<file path="config.mk">
export PLATFORM = asap7
export DESIGN_NAME = lut3_eval_unit
export DESIGN_NICKNAME = d
export VERILOG_FILES = /design/src/rtl/lut3_eval_unit_pkg.sv /design/src/rtl/lut3_lane.sv /design/src/rtl/lut3_eval_unit.sv
export SDC_FILE = /design/constraint.sdc
export NUM_CORES = 1
export LEC_CHECK = 0
export ABC_AREA = 1
export BUFFER_PORTS_ARGS = -buffer_cell BUFx2_ASAP7_75t_R
export CAP_MARGIN = 20
export CORE_ASPECT_RATIO = 1.25
export CORE_MARGIN = 1.5
export CORE_UTILIZATION = 55
export CORNER = BC
export CTS_CLUSTER_DIAMETER = 25
export DETAILED_ROUTE_END_ITERATION = 8
export PLACE_DENSITY = 0.82
export SYNTH_ARGS = -nofsm -noshare
export SYNTH_HDL_FRONTEND = slang
export SYNTH_HIERARCHICAL = 1
export SYNTH_MINIMUM_KEEP_SIZE = 0
export SYNTH_SLANG_ARGS = --single-unit
</file>
<file path="constraint.sdc">
# times in ps, capacitances in fF
create_clock -name clk -period 215 [get_ports clk]
set_input_delay 10.75 -clock clk [delete_from_list [all_inputs] [get_ports clk]]
set_output_delay 10.75 -clock clk [all_outputs]
set_load 5 [all_outputs]
</file>
<file path="src/rtl/lut3_eval_unit_pkg.sv">
// Shared constants and sweep FSM encoding for the 3-input LUT evaluator.
package lut3_eval_unit_pkg;

  // Truth table of the classic s = a & ~(b & c); bit index = {a,b,c}.
  localparam logic [7:0] DEFAULT_MASK = 8'h70;

  localparam int SWEEP_LEN = 8;
  localparam logic [2:0] SWEEP_LAST = 3'(SWEEP_LEN - 1);

  typedef enum logic [1:0] {
    ST_IDLE = 2'd0,
    ST_RUN  = 2'd1,
    ST_DONE = 2'd2
  } sweep_state_e;

endpackage

</file>
<file path="src/rtl/lut3_lane.sv">
// One-bit 3-input lookup: returns mask[{a,b,c}].
module lut3_lane (
  input  logic [7:0] mask_i,
  input  logic       a_i,
  input  logic       b_i,
  input  logic       c_i,
  output logic       s_o
);

  logic [2:0] sel;

  assign sel = {a_i, b_i, c_i};
  assign s_o = mask_i[sel];

endmodule

</file>
<file path="src/rtl/lut3_eval_unit.sv">
// Streaming programmable 3-input function over WIDTH lanes, with a registered
// output stage and a sweep mode that replays all 8 input codes through a lane.
//
// Handshake: a beat transfers on a rising edge where valid & ready are both 1.
// in_ready = IDLE & (~out_valid | out_ready), independent of in_valid; the
// result appears one cycle after the accept and holds while out_ready is low.
module lut3_eval_unit
  import lut3_eval_unit_pkg::*;
#(
  parameter int         WIDTH        = 4,
  parameter logic [7:0] DEFAULT_MASK = lut3_eval_unit_pkg::DEFAULT_MASK
) (
  input  logic             clk,
  input  logic             rst_n,
  input  logic             mask_load,
  input  logic [7:0]       mask_in,
  output logic [7:0]       mask,
  input  logic             in_valid,
  output logic             in_ready,
  input  logic [WIDTH-1:0] a,
  input  logic [WIDTH-1:0] b,
  input  logic [WIDTH-1:0] c,
  output logic             out_valid,
  input  logic             out_ready,
  output logic [WIDTH-1:0] s,
  input  logic             sweep_start,
  output logic             sweep_busy,
  output logic             sweep_done,
  output logic [7:0]       sweep_table,
  output logic [1:0]       fsm_state
);

  sweep_state_e     state_q;
  logic [2:0]       idx_q;
  logic [7:0]       mask_q;
  logic [7:0]       table_q;
  logic [WIDTH-1:0] s_q;
  logic             out_valid_q;
  logic             busy_q;
  logic             done_q;

  logic [WIDTH-1:0] lane_s;
  logic             sweep_bit;
  logic             accept;

  for (genvar i = 0; i < WIDTH; i++) begin : g_lane
    lut3_lane u_lane (
      .mask_i (mask_q),
      .a_i    (a[i]),
      .b_i    (b[i]),
      .c_i    (c[i]),
      .s_o    (lane_s[i])
    );
  end

  // Sweep drives the sweep index in as {a,b,c}, exercising the same lookup.
  lut3_lane u_sweep_lane (
    .mask_i (mask_q),
    .a_i    (idx_q[2]),
    .b_i    (idx_q[1]),
    .c_i    (idx_q[0]),
    .s_o    (sweep_bit)
  );

  assign in_ready = (state_q == ST_IDLE) && (!out_valid_q || out_ready);
  assign accept   = in_valid && in_ready;

  always_ff @(posedge clk) begin
    if (!rst_n) begin
      mask_q      <= DEFAULT_MASK;
      out_valid_q <= 1'b0;
      s_q         <= '0;
      state_q     <= ST_IDLE;
      idx_q       <= 3'd0;
      table_q     <= 8'h00;
      busy_q      <= 1'b0;
      done_q      <= 1'b0;
    end else begin
      if (mask_load && !busy_q) mask_q <= mask_in;

      if (accept) begin
        out_valid_q <= 1'b1;
        s_q         <= lane_s;
      end else if (out_ready) begin
        out_valid_q <= 1'b0;
      end

      done_q <= 1'b0;
      case (state_q)
        ST_IDLE: begin
          if (sweep_start && !out_valid_q) begin
            state_q <= ST_RUN;
            idx_q   <= 3'd0;
            table_q <= 8'h00;
            busy_q  <= 1'b1;
          end
        end
        ST_RUN: begin
          table_q[idx_q] <= sweep_bit;
          idx_q          <= idx_q + 3'd1;
          if (idx_q == SWEEP_LAST) begin
            state_q <= ST_DONE;
            done_q  <= 1'b1;
          end
        end
        ST_DONE: begin
          state_q <= ST_IDLE;
          busy_q  <= 1'b0;
        end
        default: begin
          state_q <= ST_IDLE;
          busy_q  <= 1'b0;
        end
      endcase
    end
  end

  assign mask        = mask_q;
  assign out_valid   = out_valid_q;
  assign s           = s_q;
  assign sweep_busy  = busy_q;
  assign sweep_done  = done_q;
  assign sweep_table = table_q;
  assign fsm_state   = state_q;

endmodule
</file>
==> metrics.cfg, run 1 <==
[outcome]
status = finished clean

[cts]
clock_latency_ps = 39
cts_tree = done
cts_inserted_buffers = 3
cts-root-buf = BUFx2
clock_sinks = 28
post_cts_resized = 0
h-tree-depth = 1
cts_buffer_depth = 2
clkTransAtPathRegs_ps = 36

[layout]
drive_above_1_share_pct = 38.74
finalNetCount = 360
syn2layout_area_growth_pct = 22.33
diodes = 0
utilization_pct = 68.85
fill_cells = 313
final_cells = 393
final_area_um2 = 36.74

[sta]
setup_viol = 0
rsz0062_at_grt = no
worst_pin_slew_ps = 53.42
finalSetupTns_ps = 0
fmax_ghz = 5.023
maxSlewHeadroom_pct = 83.31
hold_viol = 0
timing.hold.ws_ps = 1.347
layout_min_cycle_time_ps = 199.1
setup_ws_ps = 15.91
min_period_over_period_pct = 92.60
skew_ps = 4.444
slew_violations = 0

[yosys]
yosysWarnings = 37
synth.most_common_cell = NOR2x1
synth_area_leaders = DFFHQNx1 (27%), OAI21x1 (16%), NOR2x1 (14%)
synthTopCellsByCount = NOR2x1 (47), OAI21x1 (40), INVx1 (38), DFFHQNx1 (28)
ys.flop_type = DFFHQNx1
synthArstFlopShare_pct = 0
syn_avg_cell_area_um2 = 0.1151
netlist_area_um2 = 30.04
ys_ff_latch = 28
ys_types = 21
synth_top_area_share_pct = 27.18
synth.net_count = 287
synth_area_leader_cell = DFFHQNx1
synth_cells = 261
ys_seq_area_share_pct = 27.18

[worst_setup_path]
crit_path_start_kind = flip-flop
crit_path_end_kind = flip-flop
cp_common_cell = NOR2x1
crit_arrival_ps = 227
cp_cell_sequence = INVx2, INVx5, NOR2x1, OAI21x1, NOR2x1, NOR2x2, AND3x1, BUFx6f, NAND2x1, AOI21x1
critical-path-max-stage-delay_ps = 54
slowest_stage = DFFHQNx1
path_max_fanout = 8
required_ps = 243
critical_path_class = flip-flop to flip-flop
rr_worst_depth = 10

[grt]
grt_max_degree = 17
grt_overflow = 0
busiest_layer = M3
grt_pass1_wl_um = 945
grtUsageTotal_pct = 6.783
first_global_vias = 2157
grtUsagem2_pct = 13.16
use_m3_pct = 14.75
use_m4_pct = 3.167

[detailed_routing]
wl_per_cell_um = 1.410
drc = 0
num_vias = 2177
drtIter0Drc = 12
drt-pass1-iter-count = 2
viasPerCell = 5.539
ant_nets = 0
wl_um = 554

[die]
start_util_pct = 56.28
coreArea_um2 = 53.36
pin_count = 52
fp-row-count = 30
fp.dieW_um = 9.609
dieArea_um2 = 108.2
fp.dieH_um = 11.26

[power_and_ir_drop]
ir_worst_vdd_mv = 4.088
p_per_area_mw_per_mm2 = 13620
power_leakage_nw = 21.78
power_uw = 500.3

[placed_design]
place_inst = 374
portBuffers = 51
dp_hpwl_um = 454.8
dp_worst_setup_slack_ps = 21.51
routabilityCongestion = 0.5325
placed_area_um2 = 35.36

[min_path]
hold_depth = 2
holdCritPathClass = primary input to flip-flop

[run]
cap_viol_max_count = 0

## kinds of logic (layout without fill, tap and decap cells)
logic type | after synthesis | after routing | synth area share [%]
buffers and inverters | 59 | 131 | 12.72
AOI/OAI and AO/OA | 80 | 80 | 29.71
and+or+nand+nor | 94 | 94 | 30.39
DFF | 28 | 28 | 27.18
## registers in the layout, indices dropped and copies added, names as in the netlist
name         cells
sweep_table      8
sweep_busy       1
idx_q            3
out_valid        1
sweep_done       1
mask             8
s                4
fsm_state        2
## worst max-delay path: cells and delay by family, from the launching register on
family / cells / cell delay (ps)
simple gates: 5 / 58
flops: 1 / 54
buf+inv: 3 / 54
compound gates: 2 / 20
## final cells by class
cell class / count / area (um2) / share of cell area (%)
Multi-Input combinational cell: 174 / 18.05 / 49.13
Sequential cell: 28 / 8.165 / 22.22
Timing Repair Buffer: 78 / 5.919 / 16.11
Inverter: 49 / 2.566 / 6.984
Tap cell: 60 / 1.750 / 4.762
Clock buffer: 3 / 0.2187 / 0.5952
Clock inverter: 1 / 0.07290 / 0.1984
## cells in the final DEF, fill, tap and decap left out
master / synthesis / final
NAND3x1: 2 / 2
NOR2x2: 10 / 10
OR3x1: 1 / 1
OAI21x1: 40 / 40
AND2x2: 9 / 9
INVx2: 4 / 4
AOI21x1: 19 / 19
INVx3: 1 / 2
AO21x1: 7 / 7
BUFx2: 2 / 69
DFFHQNx1: 28 / 28
INVx1: 38 / 38
BUFx6f: 6 / 1
NAND2x1: 19 / 19
NOR2x1: 47 / 47
INVx4: 1 / 1
AND3x1: 3 / 3
NAND2x2: 3 / 3
OA21x2: 14 / 14
INVx5: 5 / 5
BUFx3: 0 / 11
## timing repair
item,4_1_cts,5_1_grt
endpoints found under the setup margin,0,0
endpoints found under the hold margin,9,0
hold buffers,15,0
setup buffers,0,0
## layer usage
metal | wire [um] | vias up
M1 | - | 953
M2 | 201 | 1111
M3 | 279 | 96
M4 | 59 | 17
M5 | 14 | 0
M6 | 0 | 0
M7 | 0 | -
## final timing paths
check | to | from | slack (ps)
worst min register to register | sweep_table[0] | sweep_table[0] | 46
worst max register to register | sweep_table[7] | idx_q[1] | 16
worst max-delay path | sweep_table[7] | idx_q[1] | 16
worst min-delay path | fsm_state[1] | rst_n | 1
## power breakdown
part           switching (mW)  total [mW]  internal [mW]
Combinational           0.123       0.199         0.0760
Sequential            0.00686       0.217          0.210
Clock                  0.0618      0.0839         0.0221
Total                   0.192       0.500          0.309
No activity file was read; power rests on OpenSTA's default activity.
==> run 2: changes to the inputs <==
- CORE_MARGIN: 1.5 -> not set
==> run 2 against run 1 <==
Sequential power is essentially flat. First-iteration DRC count grew 100%. Register-to-register slack got worse by 3 ps. Clock power about the same. Final cell count unchanged. Critical endpoint is now sweep_table[2]. Highest routed layer unchanged.
==> metrics.cfg, run 2 (synthesis results as in run 1) <==
[outcome]
status = finished clean

[detailed_routing]
viasPerCell = 5.583  ; +0.78%
m4WireLength_um = 55  ; -6.8%
wl_per_cell_um = 1.344  ; -4.7%
drtIter0Drc = 24  ; +12
wl_um = 528  ; -4.7%
drt-pass1-iter-count = 2  ; unchanged
wl_m3_um = 269  ; -3.6%
num_vias = 2194  ; +0.78%
drc = 0  ; unchanged
ant_nets = 0  ; unchanged
wl_m2_um = 188  ; -6.5%

[layout]
mostFrequentLayoutCells = BUFx2 (69), NOR2x1 (47), OAI21x1 (40)
finalNetCount = 360  ; unchanged
diodes = 0  ; unchanged
syn2layout_area_growth_pct = 22.14
utilization_pct = 69.31  ; +0.46 points
drive_above_1_share_pct = 38.74  ; unchanged
fill_cells = 303  ; -3.2%
layout_commonest_cell = BUFx2

[worst_setup_path]
crit_path_start_kind = flip-flop
crit_arrival_ps = 229  ; +2 ps
path_max_fanout = 8  ; unchanged
crit_path_end_kind = flip-flop
required_ps = 242  ; about the same
critical_path_class = flip-flop to flip-flop

[cts]
cts_inserted_buffers = 3  ; unchanged
clock_sinks = 28  ; unchanged
cts_tree = done
clkTransAtPathRegs_ps = 38  ; about the same
cts-root-buf = BUFx2
postCtsSetupBuffers = 0  ; unchanged
clock_latency_ps = 40  ; about the same
h-tree-depth = 1  ; unchanged
cts_buffer_depth = 2  ; unchanged

[die]
fp.dieH_um = 10.26  ; -8.9%
fp.dieW_um = 8.609  ; -10%
start_util_pct = 56.75  ; +0.47 points
dieArea_um2 = 88.34  ; -18%
coreArea_um2 = 52.93  ; -0.82%
pin_count = 52  ; unchanged
fp-row-count = 30  ; unchanged

[grt]
grtUsageTotal_pct = 7.776  ; +0.99 points
grt_pass1_wl_um = 915  ; -3.2%
first_global_vias = 2179  ; +1.0%
grt_max_degree = 17  ; unchanged
grt_overflow = 0  ; unchanged

[sta]
skew_ps = 5.071  ; +0.6266 ps
layout_min_cycle_time_ps = 201.7  ; +2.627 ps
min_period_over_period_pct = 93.82  ; +1.2 points
rsz0062_at_grt = no
hold_viol = 0  ; unchanged
slew_violations = 0  ; unchanged
fmax_ghz = 4.957  ; -1.3%
maxSlewHeadroom_pct = 78.46  ; -4.8 points
worst_pin_slew_ps = 68.92  ; +15.50 ps
finalSetupTns_ps = 0  ; unchanged
setup_viol = 0  ; unchanged

[placed_design]
dp_hpwl_um = 431  ; -5.2%
routabilityCongestion = 0.5365  ; +0.75%
portBuffers = 51  ; unchanged

[power_and_ir_drop]
p_seq_share_pct = 43.4  ; about the same
combPwrFrac_pct = 39.7  ; about the same
intPower_uw = 308.0  ; -0.18%
ir_worst_vdd_mv = 3.885  ; -5.0%
p_clk_share_pct = 16.8  ; about the same
swShare_pct = 38.37  ; +0.052 points
power.switching_uw = 191.8  ; about the same
p_per_area_mw_per_mm2 = 13620  ; about the same
power_uw = 499.8  ; about the same
power_leakage_nw = 21.74  ; -0.18%

[run]
cap_viol_max_count = 0  ; unchanged

[min_path]
holdCritPathClass = primary input to flip-flop

## run 2: layout make-up
| class | count | area [um2] | area share [%] |
|---|---|---|---|
| tap | 60 | 1.750 | 4.769 |
| inverter | 49 | 2.566 | 6.995 |
| clock inverter | 1 | 0.07290 | 0.1987 |
| sequential | 28 | 8.165 | 22.26 |
| clock buffer | 3 | 0.2187 | 0.5962 |
| timing repair buffer | 78 | 5.861 | 15.98 |
| multi-input combinational | 174 | 18.05 | 49.20 |
## run 2: power by group through the flow
stage	Clock [mW]	Combinational, mW	Sequential [mW]
6_report	0.0842	0.199	0.217
5_1_grt	0.0895	0.208	0.218
4_1_cts	0.0847	0.199	0.217
3_5_place_dp	0	0.193	0.224
3_3_place_gp	0	0.191	0.224
2_1_floorplan	0	0.155	0.224
## run 2: stage by stage
stage / instance area [um2] / setup slack, ps / hold slack (ps) / cells
floorplan: 30.03 / 20.78 / 16.32 / 261
global placement: 35.30 / 22.56 / 27.88 / 374
detailed placement: 35.30 / 20.72 / 27.92 / 374
CTS: 36.68 / 13.83 / 0.4200 / 393
global route: 36.68 / 4.774 / 1.558 / 393
finish: 36.68 / 13.28 / 1.470 / 393
## run 2: critical path, cell delays in order (launching register included)
cell      delay (ps)
DFFHQNx1          47
INVx2             21
INVx5             11
NOR2x1             9
OAI21x1           11
NOR2x1            12
NOR2x2             7
AND3x1            45
NAND2x1           14
AOI21x1            9
## run 2: layer usage
layer	part of all wire [%]	global-route usage, %
M2	36	16.05
M3	51	16.35
M4	10	3.102
M5	2.8	2.181
M6	0	0
M7	0	0
## run 2: final timing paths
check	end	depth (start not counted)	start	slack, ps
max reg2reg	sweep_table[2]	9	idx_q[1]	13
min reg2reg	sweep_table[7]	3	sweep_table[7]	46
min	s[3]	3	rst_n	1
max	sweep_table[2]	9	idx_q[1]	13
## run 2: repair_timing
| item | CTS | global route |
|---|---|---|
| endpoints found under the hold margin | 9 | 0 |
| hold buffers | 15 | 0 |
| resized for setup | 0 | 0 |
